This run uses the ASAP7 PDK with modified .lib files. The gates' delay, capacitance and power values were changed, so the results differ from those of the original ASAP7. The other PDK files (.lef, .gds, wire RC) are unchanged.

File: config.mk
export PLATFORM = asap7
export DESIGN_NAME = gtech_cell_bist_flat
export DESIGN_NICKNAME = d
export VERILOG_FILES = /design/src/rtl/gtech_bist_pkg.sv /design/src/rtl/gtech_cell_bist_if.sv /design/src/rtl/gtech_bist_vecgen.sv /design/src/rtl/gtech_cell_bist.sv /design/src/flat_wrapper.sv
export SDC_FILE = /design/constraint.sdc
export NUM_CORES = 1
export LEC_CHECK = 0
export ABC_AREA = 1
export BC_NLDM_LIB_FILES = /design/modified/asap7sc7p5t_AO_RVT_FF_nldm_211120.lib /design/modified/asap7sc7p5t_INVBUF_RVT_FF_nldm_220122.lib /design/modified/asap7sc7p5t_OA_RVT_FF_nldm_211120.lib /design/modified/asap7sc7p5t_SIMPLE_RVT_FF_nldm_211120.lib /design/modified/asap7sc7p5t_SEQ_RVT_FF_nldm_220123.lib
export BUFFER_PORTS_ARGS = -buffer_cell BUFx2_ASAP7_75t_R
export CORE_AREA = 1 1 10.2 10.4
export CORNER = BC
export CTS_CLUSTER_DIAMETER = 25
export CTS_CLUSTER_SIZE = 16
export DETAILED_ROUTE_END_ITERATION = 8
export DIE_AREA = 0 0 11.2 11.4
export GPL_TIMING_DRIVEN = 0
export SLEW_MARGIN = 5
export SYNTH_ARGS = -nofsm -noshare
export SYNTH_HDL_FRONTEND = slang
export SYNTH_SLANG_ARGS = --single-unit
File: constraint.sdc
# times in ps, capacitances in fF
create_clock -name CP -period 130 [get_ports CP]
set_input_delay 13 -clock CP [delete_from_list [all_inputs] [get_ports CP]]
set_output_delay 13 -clock CP [all_outputs]
set_load 1 [all_outputs]
File: src/rtl/gtech_bist_pkg.sv
// Shared types and constants for the 3-input cell BIST: FSM states, vector
// count and result widths.
package gtech_bist_pkg;

  localparam int NUM_VEC = 8;
  localparam int IDX_W   = 3;
  localparam int ERR_W   = 4;

  typedef enum logic [1:0] {
    IDLE   = 2'd0,
    DRIVE  = 2'd1,
    SAMPLE = 2'd2,
    FIN    = 2'd3
  } state_e;

  // Mismatch counter increment that sticks at NUM_VEC instead of wrapping.
  function automatic logic [ERR_W-1:0] err_inc(input logic [ERR_W-1:0] v);
    return (v >= ERR_W'(NUM_VEC)) ? v : v + ERR_W'(1);
  endfunction

endpackage

File: src/rtl/gtech_cell_bist_if.sv
// Bundle between the BIST controller and its environment: run control,
// expected truth table, stimulus/response of the cell and the run results.
interface gtech_cell_bist_if;
  import gtech_bist_pkg::*;

  logic                 START;
  logic [NUM_VEC-1:0]   EXP_TT;
  logic                 Z_DUT;
  logic                 A;
  logic                 B;
  logic                 C;
  logic                 BUSY;
  logic                 DONE;
  logic                 PASS;
  logic [ERR_W-1:0]     ERR_CNT;
  logic [IDX_W-1:0]     FAIL_IDX;

  modport master (
    output START, EXP_TT, Z_DUT,
    input  A, B, C, BUSY, DONE, PASS, ERR_CNT, FAIL_IDX
  );

  modport slave (
    input  START, EXP_TT, Z_DUT,
    output A, B, C, BUSY, DONE, PASS, ERR_CNT, FAIL_IDX
  );

endinterface

File: src/rtl/gtech_bist_vecgen.sv
// Vector index and settle counter for the cell BIST; flags the last settle
// cycle of a vector and the last vector of a run.
module gtech_bist_vecgen
  import gtech_bist_pkg::*;
#(
  parameter int unsigned SETTLE = 2
) (
  input  logic             CP,
  input  logic             CD,
  input  logic             load_i,
  input  logic             adv_i,
  input  logic             tick_i,
  output logic [IDX_W-1:0] idx_o,
  output logic [IDX_W-1:0] idx_nxt_o,
  output logic             last_settle_o,
  output logic             last_vec_o
);

  localparam logic [3:0] SETTLE_LAST = (SETTLE == 0) ? 4'd0 : 4'(SETTLE - 1);

  logic [IDX_W-1:0] idx_q, idx_d;
  logic [3:0]       cnt_q, cnt_d;

  always_comb begin
    idx_d = idx_q;
    if (load_i)     idx_d = '0;
    else if (adv_i) idx_d = idx_q + IDX_W'(1);
  end

  // The settle counter restarts whenever the FSM is not holding in DRIVE.
  assign cnt_d = (tick_i && !last_settle_o) ? cnt_q + 4'd1 : 4'd0;

  always_ff @(posedge CP or negedge CD) begin
    if (!CD) begin
      idx_q <= '0;
      cnt_q <= '0;
    end else begin
      idx_q <= idx_d;
      cnt_q <= cnt_d;
    end
  end

  assign idx_o         = idx_q;
  assign idx_nxt_o     = idx_d;
  assign last_settle_o = (SETTLE == 0) || (cnt_q == SETTLE_LAST);
  assign last_vec_o    = (idx_q == IDX_W'(NUM_VEC - 1));

endmodule

File: src/rtl/gtech_cell_bist.sv
// Exhaustive BIST for a 3-input cell: applies all 8 input vectors, compares
// the response against a latched truth table and reports count/first failure.
module gtech_cell_bist
  import gtech_bist_pkg::*;
#(
  parameter int unsigned SETTLE = 2
) (
  input  logic              CP,
  input  logic              CD,
  gtech_cell_bist_if.slave  bus
);

  // With no settle time a vector goes straight to its compare cycle.
  localparam state_e FIRST = (SETTLE == 0) ? SAMPLE : DRIVE;

  state_e               state_q, state_d;
  logic [NUM_VEC-1:0]   exp_q, exp_d;
  logic [ERR_W-1:0]     err_q, err_d;
  logic [IDX_W-1:0]     fidx_q, fidx_d;
  logic                 pass_q, pass_d;
  logic                 busy_q, busy_d;
  logic                 done_q, done_d;
  logic [2:0]           abc_q, abc_d;

  logic                 load, adv, tick, mismatch;
  logic                 last_settle, last_vec;
  logic [IDX_W-1:0]     idx, idx_nxt;

  gtech_bist_vecgen #(.SETTLE(SETTLE)) u_vecgen (
    .CP            (CP),
    .CD            (CD),
    .load_i        (load),
    .adv_i         (adv),
    .tick_i        (tick),
    .idx_o         (idx),
    .idx_nxt_o     (idx_nxt),
    .last_settle_o (last_settle),
    .last_vec_o    (last_vec)
  );

  always_comb begin
    state_d  = state_q;
    exp_d    = exp_q;
    err_d    = err_q;
    fidx_d   = fidx_q;
    pass_d   = pass_q;
    load     = 1'b0;
    adv      = 1'b0;
    tick     = 1'b0;
    mismatch = 1'b0;

    unique case (state_q)
      IDLE, FIN: begin
        if (bus.START) begin
          load    = 1'b1;
          exp_d   = bus.EXP_TT;
          err_d   = '0;
          fidx_d  = '0;
          pass_d  = 1'b0;
          state_d = FIRST;
        end
      end
      DRIVE: begin
        tick = 1'b1;
        if (last_settle) state_d = SAMPLE;
      end
      SAMPLE: begin
        mismatch = (bus.Z_DUT != exp_q[idx]);
        if (mismatch) begin
          err_d = err_inc(err_q);
          if (err_q == '0) fidx_d = idx;
        end
        if (last_vec) begin
          state_d = FIN;
          pass_d  = (err_d == '0);
        end else begin
          adv     = 1'b1;
          state_d = FIRST;
        end
      end
      default: state_d = IDLE;
    endcase

    // Outputs are registered from the next state so they align with it.
    busy_d = (state_d == DRIVE) || (state_d == SAMPLE);
    done_d = (state_d == FIN);
    abc_d  = busy_d ? idx_nxt : 3'b000;
  end

  always_ff @(posedge CP or negedge CD) begin
    if (!CD) begin
      state_q <= IDLE;
      exp_q   <= '0;
      err_q   <= '0;
      fidx_q  <= '0;
      pass_q  <= 1'b0;
      busy_q  <= 1'b0;
      done_q  <= 1'b0;
      abc_q   <= 3'b000;
    end else begin
      state_q <= state_d;
      exp_q   <= exp_d;
      err_q   <= err_d;
      fidx_q  <= fidx_d;
      pass_q  <= pass_d;
      busy_q  <= busy_d;
      done_q  <= done_d;
      abc_q   <= abc_d;
    end
  end

  assign bus.A        = abc_q[2];
  assign bus.B        = abc_q[1];
  assign bus.C        = abc_q[0];
  assign bus.BUSY     = busy_q;
  assign bus.DONE     = done_q;
  assign bus.PASS     = pass_q;
  assign bus.ERR_CNT  = err_q;
  assign bus.FAIL_IDX = fidx_q;

endmodule
File: src/flat_wrapper.sv
// flat-port wrapper written by rule: the top's interface ports become plain ports
module gtech_cell_bist_flat import gtech_bist_pkg::*;
#(
  parameter int unsigned SETTLE = 2
)
  (CP, CD, bus_START, bus_EXP_TT, bus_Z_DUT, bus_A, bus_B, bus_C, bus_BUSY, bus_DONE, bus_PASS, bus_ERR_CNT, bus_FAIL_IDX);
  gtech_cell_bist_if bus_i ();
  input  logic CP;
  input  logic CD;
  input wire logic [$bits(bus_i.START)-1:0] bus_START;
  input wire logic [$bits(bus_i.EXP_TT)-1:0] bus_EXP_TT;
  input wire logic [$bits(bus_i.Z_DUT)-1:0] bus_Z_DUT;
  output wire logic [$bits(bus_i.A)-1:0] bus_A;
  output wire logic [$bits(bus_i.B)-1:0] bus_B;
  output wire logic [$bits(bus_i.C)-1:0] bus_C;
  output wire logic [$bits(bus_i.BUSY)-1:0] bus_BUSY;
  output wire logic [$bits(bus_i.DONE)-1:0] bus_DONE;
  output wire logic [$bits(bus_i.PASS)-1:0] bus_PASS;
  output wire logic [$bits(bus_i.ERR_CNT)-1:0] bus_ERR_CNT;
  output wire logic [$bits(bus_i.FAIL_IDX)-1:0] bus_FAIL_IDX;
  assign bus_i.START = bus_START;
  assign bus_i.EXP_TT = bus_EXP_TT;
  assign bus_i.Z_DUT = bus_Z_DUT;
  assign bus_A = bus_i.A;
  assign bus_B = bus_i.B;
  assign bus_C = bus_i.C;
  assign bus_BUSY = bus_i.BUSY;
  assign bus_DONE = bus_i.DONE;
  assign bus_PASS = bus_i.PASS;
  assign bus_ERR_CNT = bus_i.ERR_CNT;
  assign bus_FAIL_IDX = bus_i.FAIL_IDX;
  gtech_cell_bist #(.SETTLE(SETTLE)) u_core (.CP(CP), .CD(CD), .bus(bus_i));
endmodule
File: asap7_excerpts/config.mk
# Excerpt of asap7/config.mk
# A value set with ?= is a default, which the design's own settings replace.
export DONT_USE_CELLS          = *x1p*_ASAP7* *xp*_ASAP7*
export DONT_USE_CELLS          += SDF* ICG*
export IO_PLACER_H             ?= M4
export IO_PLACER_V             ?= M5
export PLACE_DENSITY ?= 0.60
export MIN_ROUTING_LAYER       ?= M2
export MIN_CLK_ROUTING_LAYER   ?= M4
export MAX_ROUTING_LAYER       ?= M7
File: asap7_excerpts/tech.lef
# Excerpt of asap7/lef/asap7_tech_1x_201209.lef
LAYER M1
  TYPE ROUTING ;
  DIRECTION VERTICAL ;
  PITCH 0.036 ;
  WIDTH 0.018 ;
END M1
LAYER M2
  TYPE ROUTING ;
  DIRECTION HORIZONTAL ;
  WIDTH 0.018 ;
  PITCH 0.045 0.036 ;
END M2
LAYER M3
  TYPE ROUTING ;
  DIRECTION VERTICAL ;
  PITCH 0.036 ;
  WIDTH 0.018 ;
END M3
LAYER M4
  TYPE ROUTING ;
  DIRECTION HORIZONTAL ;
  PITCH 0.048 ;
  WIDTH 0.024 ;
END M4
LAYER M5
  TYPE ROUTING ;
  DIRECTION VERTICAL ;
  PITCH 0.048 ;
  WIDTH 0.024 ;
END M5
LAYER M6
  TYPE ROUTING ;
  DIRECTION HORIZONTAL ;
  PITCH 0.064 ;
  WIDTH 0.032 ;
END M6
LAYER M7
  TYPE ROUTING ;
  DIRECTION VERTICAL ;
  PITCH 0.064 ;
  WIDTH 0.032 ;
  TYPE ROUTING ;
  DIRECTION VERTICAL ;
END M7
# Excerpt of asap7/lef/asap7sc7p5t_28_R_1x_220121a.lef
SITE asap7sc7p5t
  CLASS CORE ;
  SIZE 0.054 BY 0.270 ;
END asap7sc7p5t
File: asap7_excerpts/setRC.tcl
# Excerpt of asap7/setRC.tcl
# Resistance in kohm and capacitance in fF, per um of wire. Final timing uses extracted values instead.
set_layer_rc -layer M2 -resistance 4.62311E-02 -capacitance 1.84542E-01
set_layer_rc -layer M3 -resistance 3.63251E-02 -capacitance 1.53955E-01
set_layer_rc -layer M4 -resistance 2.03083E-02 -capacitance 1.89434E-01
set_layer_rc -layer M5 -resistance 1.93005E-02 -capacitance 1.71593E-01
set_layer_rc -layer M6 -resistance 1.18619E-02 -capacitance 1.76146E-01
set_layer_rc -layer M7 -resistance 1.25311E-02 -capacitance 1.47030E-01
set_wire_rc -signal -resistance 3.23151E-02 -capacitance 1.73323E-01
set_wire_rc -clock -resistance 5.13971E-02 -capacitance 1.44549E-01
File: asap7_excerpts/modified/cells.lib
/* modified .lib (not the original values) */
/* An excerpt, not the whole library; the values are the modified ones that the flow read. It holds,
   for a selection of cell families, the type with the most total area after synthesis of the first
   run. It also covers part of the worst setup path after layout of the first run. Delay tables are
   given for some arcs of that path, cut to the rows and columns near its slews and loads. Further
   tables are examples, with their first few index points only. All files have the units and
   conditions of the first. Everything else is left out. */
/* /design/modified/asap7sc7p5t_AO_RVT_FF_nldm_211120.lib (modified) */
library (asap7sc7p5t_AO_RVT_FF_nldm_211120) {
  delay_model : table_lookup;
  capacitive_load_unit (1,ff);
  leakage_power_unit : "1pW";
  time_unit : "1ps";
  voltage_unit : "1V";
  nom_voltage : 0.77;
  lu_table_template (delay_template_7x7_x1) {
    variable_1 : input_net_transition;
    variable_2 : total_output_net_capacitance;
  }
  cell (AOI21x1_ASAP7_75t_R) {
    area : 0.11664;
    leakage_power () {
      value : 52.5152;
    }
    pin (Y) {
      direction : output;
      function : "(!A1 * !B) + (!A2 * !B)";
      timing () {
        related_pin : "A1";
        timing_sense : negative_unate;
        timing_type : combinational;
        cell_fall (delay_template_7x7_x1) {
          index_1 ("20, 40, 80");
          index_2 ("2.88, 5.76");
          values ( \
            "10.2957, 14.292", \
            "13.1342, 18.2115", \
            "16.5991, 23.2527" \
          );
        }
      }
    }
    pin (A1) {
      direction : input;
      capacitance : 1.59933;
      rise_capacitance : 1.57803;
      fall_capacitance : 1.59933;
    }
    pin (A2) {
      direction : input;
      capacitance : 1.4058;
      rise_capacitance : 1.4046;
      fall_capacitance : 1.4058;
    }
    pin (B) {
      direction : input;
      capacitance : 1.60169;
      rise_capacitance : 1.60169;
      fall_capacitance : 1.59848;
    }
  }
}
/* /design/modified/asap7sc7p5t_INVBUF_RVT_FF_nldm_220122.lib (modified) */
library (asap7sc7p5t_INVBUF_RVT_FF_nldm_211120) {
  lu_table_template (delay_template_7x7_x1) {
    variable_1 : input_net_transition;
    variable_2 : total_output_net_capacitance;
  }
  power_lut_template (power_template_7x7_x1) {
    variable_1 : input_transition_time;
    variable_2 : total_output_net_capacitance;
  }
  cell (BUFx12_ASAP7_75t_R) {
    area : 0.23328;
    pin (Y) {
      direction : output;
      function : "A";
      timing () {
        related_pin : "A";
        timing_sense : positive_unate;
        timing_type : combinational;
        cell_rise (delay_template_7x7_x1) {
          index_1 ("10, 20");
          index_2 ("11.52, 23.04");
          values ( \
            "10.3673, 12.1767", \
            "12.0041, 13.8" \
          );
        }
      }
    }
    pin (A) {
      direction : input;
      capacitance : 1.36294;
      rise_capacitance : 1.35987;
      fall_capacitance : 1.36294;
    }
  }
  cell (BUFx12f_ASAP7_75t_R) {
    area : 0.26244;
    leakage_power () {
      value : 375.739;
    }
    pin (Y) {
      direction : output;
      function : "A";
    }
    pin (A) {
      direction : input;
      capacitance : 2.65379;
      rise_capacitance : 2.65379;
      fall_capacitance : 2.64885;
    }
  }
  cell (INVx1_ASAP7_75t_R) {
    area : 0.04374;
    leakage_power () {
      value : 22.179;
    }
    pin (Y) {
      direction : output;
      function : "!A";
      internal_power () {
        related_pin : "A";
        rise_power (power_template_7x7_x1) {
          index_1 ("5, 10");
          index_2 ("0.72, 1.44, 2.88");
          values ( \
            "0.0874238, 0.0900385, 0.0921838", \
            "0.0841742, 0.0857478, 0.0873404" \
          );
        }
      }
    }
    pin (A) {
      direction : input;
      capacitance : 0.799948;
      rise_capacitance : 0.799903;
      fall_capacitance : 0.799948;
    }
  }
  cell (INVx8_ASAP7_75t_R) {
    area : 0.1458;
    pin (Y) {
      direction : output;
      function : "!A";
      timing () {
        related_pin : "A";
        timing_sense : negative_unate;
        timing_type : combinational;
        cell_fall (delay_template_7x7_x1) {
          index_1 ("10, 20");
          index_2 ("5.76, 11.52, 23.04");
          values ( \
            "3.36131, 4.56939, 6.51291", \
            "4.18248, 5.75148, 8.18552" \
          );
        }
      }
    }
    pin (A) {
      direction : input;
      capacitance : 5.99203;
      rise_capacitance : 5.99203;
      fall_capacitance : 5.98807;
    }
  }
}
/* /design/modified/asap7sc7p5t_OA_RVT_FF_nldm_211120.lib (modified) */
library (asap7sc7p5t_OA_RVT_FF_nldm_211120) {
  lu_table_template (delay_template_7x7_x1) {
    variable_1 : input_net_transition;
    variable_2 : total_output_net_capacitance;
  }
  cell (OAI21x1_ASAP7_75t_R) {
    area : 0.11664;
    leakage_power () {
      value : 49.4503;
    }
    pin (Y) {
      direction : output;
      function : "(!A1 * !A2) + (!B)";
      timing () {
        related_pin : "A2";
        timing_sense : negative_unate;
        timing_type : combinational;
        cell_rise (delay_template_7x7_x1) {
          index_1 ("5, 10, 20");
          index_2 ("0.72, 1.44");
          values ( \
            "5.33574, 6.65028", \
            "6.15786, 7.49105", \
            "7.43561, 8.95846" \
          );
        }
      }
    }
    pin (A1) {
      direction : input;
      capacitance : 1.27639;
      rise_capacitance : 1.27639;
      fall_capacitance : 1.26167;
    }
    pin (A2) {
      direction : input;
      capacitance : 1.11129;
      rise_capacitance : 1.10994;
      fall_capacitance : 1.11129;
    }
    pin (B) {
      direction : input;
      capacitance : 1.42026;
      rise_capacitance : 1.41962;
      fall_capacitance : 1.42026;
    }
  }
}
/* /design/modified/asap7sc7p5t_SIMPLE_RVT_FF_nldm_211120.lib (modified) */
library (asap7sc7p5t_SIMPLE_RVT_FF_nldm_250407) {
  lu_table_template (delay_template_7x7) {
    variable_1 : input_net_transition;
    variable_2 : total_output_net_capacitance;
  }
  power_lut_template (power_template_7x7) {
    variable_1 : input_transition_time;
    variable_2 : total_output_net_capacitance;
  }
  cell (AND2x2_ASAP7_75t_R) {
    area : 0.08748;
    cell_leakage_power : 57.5754;
    leakage_power () {
      value : 57.5754;
    }
    pin (Y) {
      direction : output;
      function : "(A * B)";
      timing () {
        related_pin : "A";
        timing_sense : positive_unate;
        timing_type : combinational;
        cell_rise (delay_template_7x7) {
          index_1 ("5, 10");
          index_2 ("1.44, 2.88");
          values ( \
            "13.487, 15.7964", \
            "14.3872, 16.6944" \
          );
        }
      }
    }
    pin (A) {
      direction : input;
      capacitance : 0.842635;
      rise_capacitance : 0.842635;
      fall_capacitance : 0.825812;
    }
    pin (B) {
      direction : input;
      capacitance : 0.859746;
      rise_capacitance : 0.858447;
      fall_capacitance : 0.859746;
    }
  }
  cell (NAND2x1_ASAP7_75t_R) {
    area : 0.08748;
    cell_leakage_power : 79.5949;
    leakage_power () {
      value : 79.5949;
    }
    pin (Y) {
      direction : output;
      function : "(!A) + (!B)";
      timing () {
        related_pin : "A";
        timing_sense : negative_unate;
        timing_type : combinational;
        cell_rise (delay_template_7x7) {
          index_1 ("5, 10");
          index_2 ("0.72, 1.44");
          values ( \
            "5.04071, 6.34218", \
            "6.10609, 7.41533" \
          );
        }
      }
    }
    pin (A) {
      direction : input;
      capacitance : 1.35951;
      rise_capacitance : 1.35951;
      fall_capacitance : 1.31709;
    }
    pin (B) {
      direction : input;
      capacitance : 1.36149;
      rise_capacitance : 1.35946;
      fall_capacitance : 1.36149;
    }
  }
  cell (NOR2x1_ASAP7_75t_R) {
    area : 0.08748;
    cell_leakage_power : 50.4602;
    leakage_power () {
      value : 50.4602;
    }
    pin (Y) {
      direction : output;
      function : "(!A * !B)";
      timing () {
        related_pin : "A";
        timing_sense : negative_unate;
        timing_type : combinational;
        cell_fall (delay_template_7x7) {
          index_1 ("10, 20");
          index_2 ("1.44, 2.88, 5.76");
          values ( \
            "6.67979, 8.93139, 13.3397", \
            "8.48432, 10.9745, 15.4099" \
          );
        }
      }
      internal_power () {
        related_pin : "B";
        rise_power (power_template_7x7) {
          index_1 ("5, 10, 20");
          index_2 ("0.72, 1.44");
          values ( \
            "0.3147, 0.321972", \
            "0.306614, 0.312645", \
            "0.305185, 0.308245" \
          );
        }
      }
    }
    pin (A) {
      direction : input;
      capacitance : 1.08944;
      rise_capacitance : 1.05275;
      fall_capacitance : 1.08944;
    }
    pin (B) {
      direction : input;
      capacitance : 1.10419;
      rise_capacitance : 1.10419;
      fall_capacitance : 1.10223;
    }
  }
  cell (OR4x1_ASAP7_75t_R) {
    area : 0.10206;
    cell_leakage_power : 71.7046;
    leakage_power () {
      value : 71.7046;
    }
    pin (Y) {
      direction : output;
      function : "(A) + (B) + (C) + (D)";
      timing () {
        related_pin : "A";
        timing_sense : positive_unate;
        timing_type : combinational;
        cell_fall (delay_template_7x7) {
          index_1 ("10, 20");
          index_2 ("0.72, 1.44");
          values ( \
            "12.057, 13.5828", \
            "13.4905, 15.0089" \
          );
        }
      }
    }
    pin (A) {
      direction : input;
      capacitance : 0.65693;
      rise_capacitance : 0.65693;
      fall_capacitance : 0.65538;
    }
    pin (B) {
      direction : input;
      capacitance : 0.613645;
      rise_capacitance : 0.602144;
      fall_capacitance : 0.613645;
    }
    pin (C) {
      direction : input;
      capacitance : 0.612334;
      rise_capacitance : 0.599666;
      fall_capacitance : 0.612334;
    }
    pin (D) {
      direction : input;
      capacitance : 0.630443;
      rise_capacitance : 0.61667;
      fall_capacitance : 0.630443;
    }
  }
  cell (TIEHIx1_ASAP7_75t_R) {
    area : 0.04374;
    cell_leakage_power : 0.916737;
    leakage_power () {
      value : 0.916737;
    }
    pin (H) {
      direction : output;
      function : "1";
    }
  }
  cell (XOR2x1_ASAP7_75t_R) {
    area : 0.17496;
    cell_leakage_power : 152.257;
    leakage_power () {
      value : 152.257;
    }
    pin (Y) {
      direction : output;
      function : "(A * !B) + (!A * B)";
      timing () {
        related_pin : "A";
        timing_sense : non_unate;
        timing_type : combinational;
        cell_rise (delay_template_7x7) {
          index_1 ("5, 10");
          index_2 ("0.72, 1.44, 2.88");
          values ( \
            "4.79935, 5.96417, 8.21826", \
            "5.46784, 6.63798, 8.90934" \
          );
        }
      }
    }
    pin (A) {
      direction : input;
      capacitance : 1.64944;
      rise_capacitance : 1.64944;
      fall_capacitance : 1.63707;
    }
    pin (B) {
      direction : input;
      capacitance : 1.64601;
      rise_capacitance : 1.64601;
      fall_capacitance : 1.58645;
    }
  }
}
/* /design/modified/asap7sc7p5t_SEQ_RVT_FF_nldm_220123.lib (modified) */
library (asap7sc7p5t_SEQ_RVT_FF_nldm_220123) {
  lu_table_template (delay_template_7x7) {
    variable_1 : input_net_transition;
    variable_2 : total_output_net_capacitance;
  }
  power_lut_template (passive_power_template_7x1) {
    variable_1 : input_transition_time;
  }
  cell (DFFASRHQNx1_ASAP7_75t_R) {
    area : 0.37908;
    leakage_power () {
      value : 163.977;
    }
    pin (QN) {
      direction : output;
      function : "IQN";
      timing () {
        related_pin : "CLK";
        timing_sense : non_unate;
        timing_type : rising_edge;
        cell_rise (delay_template_7x7) {
          index_1 ("5, 10, 20, 40");
          index_2 ("0.72, 1.44, 2.88, 5.76");
          values ( \
            "19.2108, 21.0474, 24.0788, 29.1114", \
            "19.9987, 21.8405, 24.8734, 29.9049", \
            "21.4067, 23.2488, 26.2814, 31.3145", \
            "23.4558, 25.2907, 28.3241, 33.3568" \
          );
        }
      }
    }
    pin (CLK) {
      direction : input;
      capacitance : 0.52831;
      rise_capacitance : 0.52831;
      fall_capacitance : 0.528106;
      internal_power () {
        when : "(!D * !RESETN * !SETN * !QN)";
        rise_power (passive_power_template_7x1) {
          index_1 ("5, 10");
          values ( \
            "0.183975, 0.181313" \
          );
        }
      }
    }
    pin (D) {
      direction : input;
      capacitance : 0.6546;
      rise_capacitance : 0.6546;
      fall_capacitance : 0.651537;
    }
    pin (RESETN) {
      direction : input;
      capacitance : 0.843054;
      rise_capacitance : 0.843054;
      fall_capacitance : 0.840318;
    }
    pin (SETN) {
      direction : input;
      capacitance : 1.22268;
      rise_capacitance : 1.22022;
      fall_capacitance : 1.22268;
    }
    ff (IQN,IQNN) {
      clear : "!SETN";
      clocked_on : "CLK";
      next_state : "!D";
      preset : "!RESETN";
    }
  }
}
(results with the modified .lib)
### Cells and area after synthesis of the first run, for the excerpt's cell types

Instances and area:

| library cell | number | area of all instances (µm²) |
|---|---|---|
| DFFASRHQNx1 | 30 | 11.372 |
| NOR2x1 | 23 | 2.012 |
| INVx1 | 32 | 1.400 |
| NAND2x1 | 14 | 1.225 |
| AOI21x1 | 10 | 1.166 |
| OAI21x1 | 10 | 1.166 |
| AND2x2 | 12 | 1.050 |
| OR4x1 | 4 | 0.408 |
| XOR2x1 | 2 | 0.350 |
| BUFx12f | 1 | 0.262 |
| INVx8 | 1 | 0.146 |
| TIEHIx1 | 1 | 0.044 |
| types not in the excerpt (20) | 54 | 6.284 |
| total | 194 | 26.886 |

### Slew, load and delay along the final worst setup path of the first run

Extracted parasitics: loads include the wires, and delays are computed at the effective capacitance, not at the whole load.

| launch | value |
|---|---|
| path type | register to register |
| clock arrival at the launching flip-flop | 18.4 ps |

Arc by arc:

| library cell | pins | edge in and out | input wire delay (ps) | input slew (ps) | load (fF) | arc delay (ps) |
|---|---|---|---|---|---|---|
| DFFASRHQNx1 | CLK -> QN | rise -> rise | 0.0 | 11.1 | 2.13 | 23.4 |
| BUFx12 | A -> Y | rise -> rise | 0.1 | 12.0 | 12.95 | 9.9 |
| INVx8 | A -> Y | rise -> fall | 2.5 | 10.6 | 11.10 | 3.9 |
| OAI21x1 | A2 -> Y | fall -> rise | 1.5 | 7.7 | 1.17 | 6.6 |
| NOR2x1 | B -> Y | rise -> fall | 0.1 | 9.0 | 1.47 | 5.7 |
| OAI21x1 | A1 -> Y | fall -> rise | 0.2 | 7.7 | 4.65 | 12.7 |
| AOI21x1 | A1 -> Y | rise -> fall | 0.6 | 23.2 | 3.97 | 12.1 |
| OR4x1 | A -> Y | fall -> fall | 0.5 | 17.3 | 1.40 | 14.5 |
| OAI21x1 | A1 -> Y | fall -> rise | 0.1 | 7.2 | 3.57 | 10.8 |
| NOR2x1 | A -> Y | rise -> fall | 0.3 | 18.6 | 2.29 | 9.6 |
| NOR2x2 | B -> Y | fall -> rise | 0.2 | 11.6 | 0.77 | 4.4 |

| end of the path | value |
|---|---|
| arrival time | 138.1 ps |
| data required time | 142.2 ps |
| setup slack | 4.1 ps |

(results with the modified .lib)
==> results of run 1 <==
routing by layer:
metal / wire length [um] / global-route usage (%) / vias up
M1: - / - / 711
M2: 182 / 9.93 / 954
M3: 210 / 8.42 / 76
M4: 33 / 1.71 / 18
M5: 21 / 2.01 / 0
M6: 0 / 0 / 0
M7: 0 / 0 / -
cell families after synthesis:
group / count (synthesis) / share of synthesized area, %
compound gates: 39 / 15.8
xor+xnor: 4 / 2.49
flops: 30 / 42.3
simple gates: 79 / 30.4
buf+inv: 41 / 8.84
other cells: 1 / 0.163
per-stage QoR:
stage          hold WS (ps)  instances  util [%]
4_1_cts                3.06        322      38.6
5_1_grt                2.72        331      39.6
6_report               3.56        331      39.6
2_1_floorplan          4.21        223         -
3_3_place_gp           24.0        315      38.1
3_5_place_dp           24.0        315      38.1
state kept, by name, indices dropped and copies added (netlist names):
register               cells
u_core.u_vecgen.idx_o      3
u_core.bus.PASS            1
u_core.u_vecgen.cnt_q      4
u_core.bus.FAIL_IDX        3
u_core.bus.BUSY            1
u_core.exp_q               8
u_core.state_q             2
u_core.bus.DONE            1
u_core.bus.ERR_CNT         4
u_core.abc_q               3
what timing repair did:
| item | CTS | global route |
|---|---|---|
| setup buffers | 0 | 8 |
| gates resized for setup | 0 | 1 |
| setup endpoints to repair | 0 | 3 |
where the power goes:
part / internal (uW) / switching, uW / total (uW)
clock: 30.8 / 126 / 157
combinational: 300 / 617 / 917
sequential: 259 / 100 / 359
layout make-up:
| cell class | count | area share [%] |
|---|---|---|
| sequential | 30 | 34.3 |
| tie | 30 | 3.96 |
| multi-input combinational | 122 | 39.5 |
| inverter | 36 | 5.24 |
| timing repair buffer | 33 | 7.70 |
| clock buffer | 5 | 1.10 |
| clock inverter | 2 | 0.352 |
| buffer | 5 | 1.85 |
| tap | 68 | 5.98 |
Yosys cell counts, types with 2 or more instances:
| cell | n | area [um^2] |
|---|---|---|
| AOI21x1 | 10 | 1.17 |
| AO32x1 | 2 | 0.233 |
| INVx2 | 2 | 0.117 |
| XOR2x2 | 2 | 0.321 |
| OR4x1 | 4 | 0.408 |
| DFFASRHQNx1 | 30 | 11.4 |
| INVx1 | 32 | 1.40 |
| NAND2x1 | 14 | 1.22 |
| NAND2x2 | 3 | 0.437 |
| NOR2x2 | 10 | 1.46 |
| AO21x1 | 10 | 0.875 |
| AND3x1 | 6 | 0.525 |
| XOR2x1 | 2 | 0.350 |
| AND2x2 | 12 | 1.05 |
| OA21x2 | 4 | 0.408 |
| NOR2x1 | 23 | 2.01 |
| OR3x1 | 2 | 0.175 |
| NOR3x1 | 2 | 0.321 |
| OAI21x1 | 10 | 1.17 |
| BUFx2 | 2 | 0.146 |
path summary, 6_finish.rpt:
check	from	end	slack, ps	cells after the start
max in group asynchronous	CD	u_core.bus.FAIL_IDX[1]	114	1
max reg2reg	u_core.u_vecgen.idx_o[0]	u_core.bus.FAIL_IDX[2]	4	10
max	u_core.u_vecgen.idx_o[0]	u_core.bus.FAIL_IDX[2]	4	10
min reg2reg	u_core.bus.PASS	u_core.bus.PASS	25	2
min	bus_EXP_TT[6]	u_core.exp_q[6]	4	2
min in group asynchronous	CD	u_core.u_vecgen.cnt_q[2]	4	1
==> reports/results.ini, run 1 <==
[run_status]
outcome=finished clean

[global_route]
grt_max_degree=31
grt_pass1_wl_um=745
grt_overflow_total=0
grt_pass1_vias=1701
grt_usage_pct=4.48

[detailed_routing]
ant_nets=0
routed_wl_um=447
drt_iter0_drc=26
num_vias=1759
drc_errors=0
wl_per_cell_um=1.35
first_pass_iters=3
via_per_inst=5.31

[critical_path]
crit_type=reg -> reg
max_stage_delay_ps=23
start_kind=register
crit_arrival_ps=138
critPathRequiredTime_ps=142
worstPathCellList=BUFx12 -> INVx8 -> OAI21x1 -> NOR2x1 -> OAI21x1 -> AOI21x1 -> OR4x1 -> OAI21x1 -> NOR2x1 -> NOR2x2
slowest_stage=DFFASRHQNx1
path_max_fanout=7
end_kind=register
crit_family=compound AO/OA/AOI/OAI gates
critPathBufInv=2
cp_common_cell=OAI21x1

[power_and_ir_drop]
power_density_nw_per_um2=43300
power_uw=1430
peakVddDrop_mv=7.13
p_leak_uw=0.0140

[place]
post-place-ws_ps=3.02
gp_congestion=0.549
post-dp-hpwl_um=342
numPortBuffers=24
place_area_um2=31.9

[yosys]
syn_inst=194
yosys.cell_types.count=32
synthArstFlopShare_pct=100
syn_area_um2=26.9
seq_area_frac_synth_pct=42.3
ys_ff_latch=30
synth.yosys.warnings=1
avgSynthCellArea_um2=0.139
ys.flop_type=DFFASRHQNx1

[floorplan]
core-area_um2=83.8
start_util_pct=32.1
die_area_um2=128
io_pins=25
die_h_um=11.4
rows=34
die_width_um=11.2

[sta]
max-slew-margin-rel_pct=82.5
max_freq_mhz=7950
rsz0062_at_grt=yes
period_share_pct=96.8
drv_slew=0
fin_crit_ps=126
fin_setup_tns_ps=0
hold_viol=0
finClkSkew_ps=1.91
final-setup-viol-count=0
fin_ws_ps=4.14
tightest_slew_ps=56.0

[flow_run]
maxCapViolCount=0

[clock_network]
cts_buffers=5
clockBufferDepth=2
clk_latency_ps=19
htree_levels=2
tritoncts=built
ctsHoldBuffers=0
cts_sinks=30
path_clk_slew_ps=12
cts-root-buf=BUFx2

[final_layout]
final_area_um2=33.1
multi_input_area_um2=13.1
ff_latch_area_um2=11.4
nNetsFinal=275
antenna_cells=0
final_common_cell=INVx1
fill_cells=443
area_growth_pct=23.3
drive_gt1_share_pct=31.9
final_cell_mix=INVx1, BUFx2, DFFASRHQNx1, TIEHIx1, NOR2x1

[hold_path]
holdCritPathClass=in -> reg

Note: power is estimated with default switching activity, not from simulation.
==> run 2, diff against run 1 <==
Settings changed: CTS_BUF_LIST set to BUFx8_ASAP7_75t_R.
(results with the modified .lib)
==> reports/results.ini, run 2 (synthesized netlist as in run 1, its figures left out) <==
[floorplan]
io_pins=25  ; unchanged
start_util_pct=32.1  ; unchanged
die_area_um2=128  ; unchanged
die_width_um=11.2  ; unchanged
die_h_um=11.4  ; unchanged
core-area_um2=83.8  ; unchanged
rows=34  ; unchanged

[clock_network]
clockBufferDepth=2  ; unchanged
tritoncts=built
clk_latency_ps=18  ; about the same
htree_levels=2  ; unchanged
path_clk_slew_ps=6  ; -6 ps
cts_buffers=5  ; unchanged
cts_sinks=30  ; unchanged
cts-root-buf=BUFx8
ctsHoldBuffers=0  ; unchanged

[power_and_ir_drop]
peakVddDrop_mv=8.92  ; +25%
power.switching_uw=849  ; +0.61%
p_leak_uw=0.0144  ; +2.8%
seqPwrFrac_pct=24.0  ; -1.1 points
pwr-share-clk_pct=15.1  ; +4.2 points
pwr-share-comb_pct=60.9  ; -3.1 points
swShare_pct=56.3  ; -2.5 points
intPower_uw=658  ; +11%
power_density_nw_per_um2=44800  ; +3.5%

[sta]
period_share_pct=96.7  ; -0.10 points
max-slew-margin-rel_pct=82.6  ; +0.13 points
max_freq_mhz=7950  ; +0.11%
whs_ps=4.84  ; +1.29 ps
drv_slew=0  ; unchanged
rsz0062_at_grt=yes
fin_crit_ps=126  ; -0.135 ps
hold_viol=0  ; unchanged
fin_ws_ps=4.27  ; +0.135 ps
final-setup-viol-count=0  ; unchanged
tightest_slew_ps=55.6  ; -0.404 ps
finClkSkew_ps=1.00  ; -0.903 ps

[place]
post-dp-hpwl_um=342  ; unchanged
numPortBuffers=24  ; unchanged
gp_congestion=0.549  ; unchanged
place_area_um2=31.9  ; unchanged
post-place-ws_ps=3.02  ; unchanged
dp_cells=315  ; unchanged

[critical_path]
slowest_stage=DFFASRHQNx1
worstPathCellList=BUFx12 -> INVx8 -> OAI21x1 -> NOR2x1 -> OAI21x1 -> AOI21x1 -> OR4x1 -> OAI21x1 -> NOR2x1 -> NOR2x2
crit_type=reg -> reg
start_kind=register
end_kind=register
cp_common_cell=OAI21x1
critPathRequiredTime_ps=141  ; about the same
crit_arrival_ps=137  ; about the same
max_stage_delay_ps=23  ; about the same
path_max_fanout=7  ; unchanged

[detailed_routing]
wl_per_cell_um=1.36  ; +0.45%
routed_wl_um=449  ; +0.45%
drt_iter0_drc=21  ; -19%
first_pass_iters=2  ; -1
drc_errors=0  ; unchanged
num_vias=1746  ; -0.74%
ant_nets=0  ; unchanged
via_per_inst=5.27  ; -0.74%

[global_route]
gr-usage-m2_pct=10.0  ; +0.12 points
grt_overflow_total=0  ; unchanged
use_m4_pct=1.71  ; unchanged
grt_max_degree=31  ; unchanged
grt_pass1_vias=1691  ; -0.59%
grt.busiest_layer=M2
grt_pass1_wl_um=744  ; -0.13%
m3_usage_pct=8.35  ; -0.071 points
grt_usage_pct=4.50  ; +0.022 points

[final_layout]
fin_cells=331  ; unchanged
final_common_cell=INVx1
antenna_cells=0  ; unchanged
largest_register_ffs=8  ; unchanged
area_growth_pct=25.2
final_area_um2=33.7  ; +1.5%
drive_gt1_share_pct=31.9  ; unchanged
final_cell_mix=INVx1, DFFASRHQNx1, TIEHIx1
fin_util_pct=40.2  ; +0.61 points
nNetsFinal=275  ; unchanged
top_register=u_core.exp_q

[run_status]
outcome=finished clean

[hold_path]
holdCritPathClass=in -> reg

[flow_run]
maxCapViolCount=0  ; unchanged

-- run 2: changes by cell type in the layout (fill, tap and decap cells not counted) --
cell	delta
BUFx2	-5
BUFx8	+5
-- run 2: path summary, 6_finish.rpt --
path                                           from                  endpoint  slack [ps]  cells past startpoint
max                        u_core.u_vecgen.idx_o[0]    u_core.bus.FAIL_IDX[0]           4                     10
min                                   bus_EXP_TT[7]           u_core.exp_q[7]           5                      2
max reg2reg                u_core.u_vecgen.idx_o[0]    u_core.bus.FAIL_IDX[0]           4                     10
min reg2reg                         u_core.bus.PASS           u_core.bus.PASS          25                      2
max in group asynchronous                        CD     u_core.bus.ERR_CNT[2]         113                      1
min in group asynchronous                        CD  u_core.u_vecgen.cnt_q[2]           5                      1
-- run 2: timing repair --
| item | 4_1_cts | 5_1_grt |
|---|---|---|
| endpoints found under the setup margin | 0 | 3 |
| setup buffers | 0 | 8 |
| gates resized for setup | 0 | 1 |
-- run 2: stage by stage --
stage | setup TNS, ps | total power, uW
CTS | 0 | 1500
floorplan | 0 | 1150
detailed placement | 0 | 1260
global placement | 0 | 1260
finish | 0 | 1510
global route | -1.18 | 1580
-- run 2: critical path: cells and delay by family, from the launching register on --
family | cells | cell delay (ps)
AOI/OAI and AO/OA | 4 | 42
and+or+nand+nor | 4 | 34
DFF | 1 | 23
buffers and inverters | 2 | 14
-- run 2: layout make-up --
| class | instances | area, um^2 |
|---|---|---|
| timing repair buffer | 33 | 2.55 |
| clock buffer | 5 | 0.875 |
| multi-input combinational | 122 | 13.1 |
| sequential | 30 | 11.4 |
| tap | 68 | 1.98 |
| buffer | 5 | 0.612 |
| tie | 30 | 1.31 |
| inverter | 36 | 1.74 |
| fill | 443 | 50.1 |
| clock inverter | 2 | 0.117 |
-- run 2: power by group through the flow --
stage	combinational [uW]	sequential, uW	clock [uW]
2_1_floorplan	788	358	0
3_3_place_gp	894	364	0
3_5_place_dp	897	365	0
4_1_cts	900	364	233
5_1_grt	972	369	242
6_report	917	361	228
-- run 2: layer usage --
layer / wire [um] / vias up
M3: 210 / 73
M5: 22 / 0
M2: 183 / 944
M4: 33 / 19
M7: 0 / -
M1: - / 710
M6: 0 / 0
==> run 3, diff against run 2 <==
Settings changed: BUFFER_PORTS_ARGS -buffer_cell BUFx2_ASAP7_75t_R to -buffer_cell BUFx4_ASAP7_75t_R, CORE_AREA 1 1 10.2 10.4 to 1 1 9.2 11.4, DIE_AREA 0 0 11.2 11.4 to 0 0 10.2 12.4.
(results with the modified .lib)
==> reports/results.ini, run 3 (synthesized netlist as in run 1, its figures left out) <==
[critical_path]
start_kind=register
crit_arrival_ps=135  ; about the same
crit_type=reg -> reg
worstPathCellList=BUFx12 -> INVx8 -> NOR2x2 -> BUFx3 -> NOR3x1 -> NOR2x2 -> AOI21x1 -> BUFx3 -> NOR2x2 -> NOR2x1 -> NOR2x1 -> NOR2x1 -> AO21x2
rr_startpoint=u_core.u_vecgen.idx_o[0]
worstRegToRegCells=13  ; +3
max_stage_delay_ps=21  ; about the same
critical_path_depth=13  ; +3
path_max_fanout=9  ; +2
reg2reg_to=u_core.bus.ERR_CNT[2]
slowest_stage=DFFASRHQNx1
crit_family=simple AND/OR/NAND/NOR gates
critPathBufInv=4  ; +2
critPathRequiredTime_ps=141  ; about the same
rrSetupSlack_ps=6  ; +2 ps
end_kind=register

[sta]
max_freq_mhz=8050  ; +1.2%
max-slew-margin-rel_pct=88.2  ; +5.6 points
fin_crit_ps=124  ; -1.53 ps
drv_slew=0  ; unchanged
tightest_slew_ps=37.8  ; -17.8 ps
final-setup-viol-count=0  ; unchanged
fin_setup_tns_ps=0  ; unchanged
rsz0062_at_grt=no
whs_ps=1.08  ; -3.76 ps
hold_viol=0  ; unchanged
finClkSkew_ps=1.38  ; +0.379 ps
period_share_pct=95.5  ; -1.2 points

[floorplan]
io_pins=25  ; unchanged
start_util_pct=32.1  ; +0.045 points
die_h_um=12.4  ; +8.8%
die_area_um2=126  ; -0.94%
rows=38  ; +12%
core-area_um2=83.7  ; -0.14%
die_width_um=10.2  ; -8.9%

[place]
numPortBuffers=24  ; unchanged
gp_congestion=0.574  ; +4.4%
post-dp-hpwl_um=361  ; +5.4%

[clock_network]
cts-root-buf=BUFx8
cts_sinks=30  ; unchanged
htree_levels=2  ; unchanged
clockBufferDepth=2  ; unchanged
cts_buffers=5  ; unchanged
tritoncts=built
path_clk_slew_ps=6  ; about the same
clk_latency_ps=19  ; about the same

[final_layout]
nNetsFinal=278  ; +1.1%
top_register=u_core.exp_q
final_common_cell=INVx1
drive_gt1_share_pct=33.3  ; +1.4 points
final_cell_mix=INVx1, DFFASRHQNx1, TIEHIx1
multi_input_area_um2=13.1  ; unchanged
ff_latch_area_um2=11.4  ; unchanged
area_growth_pct=30.0
largest_register_ffs=8  ; unchanged
antenna_cells=0  ; unchanged
fill_cells=471  ; +6.3%

[run_status]
outcome=finished clean

[global_route]
grt_usage_pct=4.90  ; +0.40 points
grt_overflow_total=0  ; unchanged
grt_pass1_vias=1734  ; +2.5%
grt_pass1_wl_um=784  ; +5.4%
grt_max_degree=31  ; unchanged

[detailed_routing]
via_per_inst=5.14  ; -2.5%
wl_per_cell_um=1.33  ; -1.8%
first_pass_iters=3  ; +1
num_vias=1764  ; +1.0%
drc_errors=0  ; unchanged
wl_m2_um=165  ; -9.8%
drt_iter0_drc=37  ; +76%
wl_m3_um=253  ; +20%
routed_wl_um=457  ; +1.8%
ant_nets=0  ; unchanged
wl_m4_um=22  ; -33%

[power_and_ir_drop]
p_leak_uw=0.0151  ; +5.1%
power_density_nw_per_um2=45200  ; +1.0%
peakVddDrop_mv=9.63  ; +7.9%

[flow_run]
maxCapViolCount=0  ; unchanged

[hold_path]
holdCritPathClass=in -> async

## run 3: cell types whose count changed in the layout (fill, tap and decap cells not counted)
cell / before / now
BUFx2: 26 / 2
BUFx4: 1 / 24
BUFx3: 9 / 13
INVx1: 32 / 31
INVx3: 1 / 2
INVx4: 0 / 1
## run 3: per-layer routing
| metal | track usage (%) | vias to the layer above | part of all wire, % |
|---|---|---|---|
| M1 | - | 717 | - |
| M2 | 9.94 | 972 | 36 |
| M3 | 10.8 | 55 | 55 |
| M4 | 1.35 | 20 | 4.8 |
| M5 | 1.77 | 0 | 3.3 |
| M6 | 0 | 0 | 0 |
| M7 | 0 | - | 0 |
## run 3: area by class of cell
cell class | count | share of cell area (%)
timing repair buffer | 36 | 10.0
clock buffer | 5 | 2.50
sequential | 30 | 32.5
clock inverter | 3 | 0.626
tap | 76 | 6.34
tie | 30 | 3.75
buffer | 5 | 1.75
inverter | 36 | 5.01
multi-input combinational | 122 | 37.5
## run 3: worst max path at each step
stage	to	slack, ps	from
after floorplan	u_core.bus.FAIL_IDX[0]	11	u_core.u_vecgen.idx_o[2]
after global placement	u_core.bus.FAIL_IDX[0]	3	u_core.u_vecgen.idx_o[2]
after detailed placement	u_core.bus.FAIL_IDX[0]	3	u_core.u_vecgen.idx_o[2]
after CTS	u_core.bus.FAIL_IDX[0]	2	u_core.u_vecgen.idx_o[2]
after global routing	u_core.bus.FAIL_IDX[0]	0.8	u_core.u_vecgen.idx_o[0]
final	u_core.bus.ERR_CNT[2]	6	u_core.u_vecgen.idx_o[0]
## run 3: worst reg2reg max path, stage delays in order, from the launching register on
cell	delay, ps
DFFASRHQNx1	21
BUFx12	10
INVx8	9
NOR2x2	5
BUFx3	7
NOR3x1	8
NOR2x2	8
AOI21x1	10
BUFx3	8
NOR2x2	6
NOR2x1	6
NOR2x1	7
NOR2x1	6
AO21x2	8
## run 3: where the power goes
group / internal [uW] / total (uW) / switching (uW)
clock network: 99.3 / 246 / 147
registers: 261 / 362 / 101
logic: 338 / 972 / 634
## run 3: timing repair
action                     CTS  global route
hold buffers                 0             0
setup buffers                0            12
setup endpoints to repair    0             3
resized for setup            0             2
## run 3: through the flow
stage | utilization (%) | power (uW) | worst slack (ps) | std cells | instance area (um^2)
floorplan | - | 1150 | 10.7 | 223 | 28.2
global placement | 39.2 | 1280 | 3.34 | 323 | 32.8
detailed placement | 39.2 | 1290 | 2.88 | 323 | 32.8
CTS | 40.5 | 1540 | 1.74 | 331 | 33.9
global route | 41.8 | 1650 | 0.752 | 343 | 34.9
finish | 41.8 | 1580 | 5.80 | 343 | 34.9
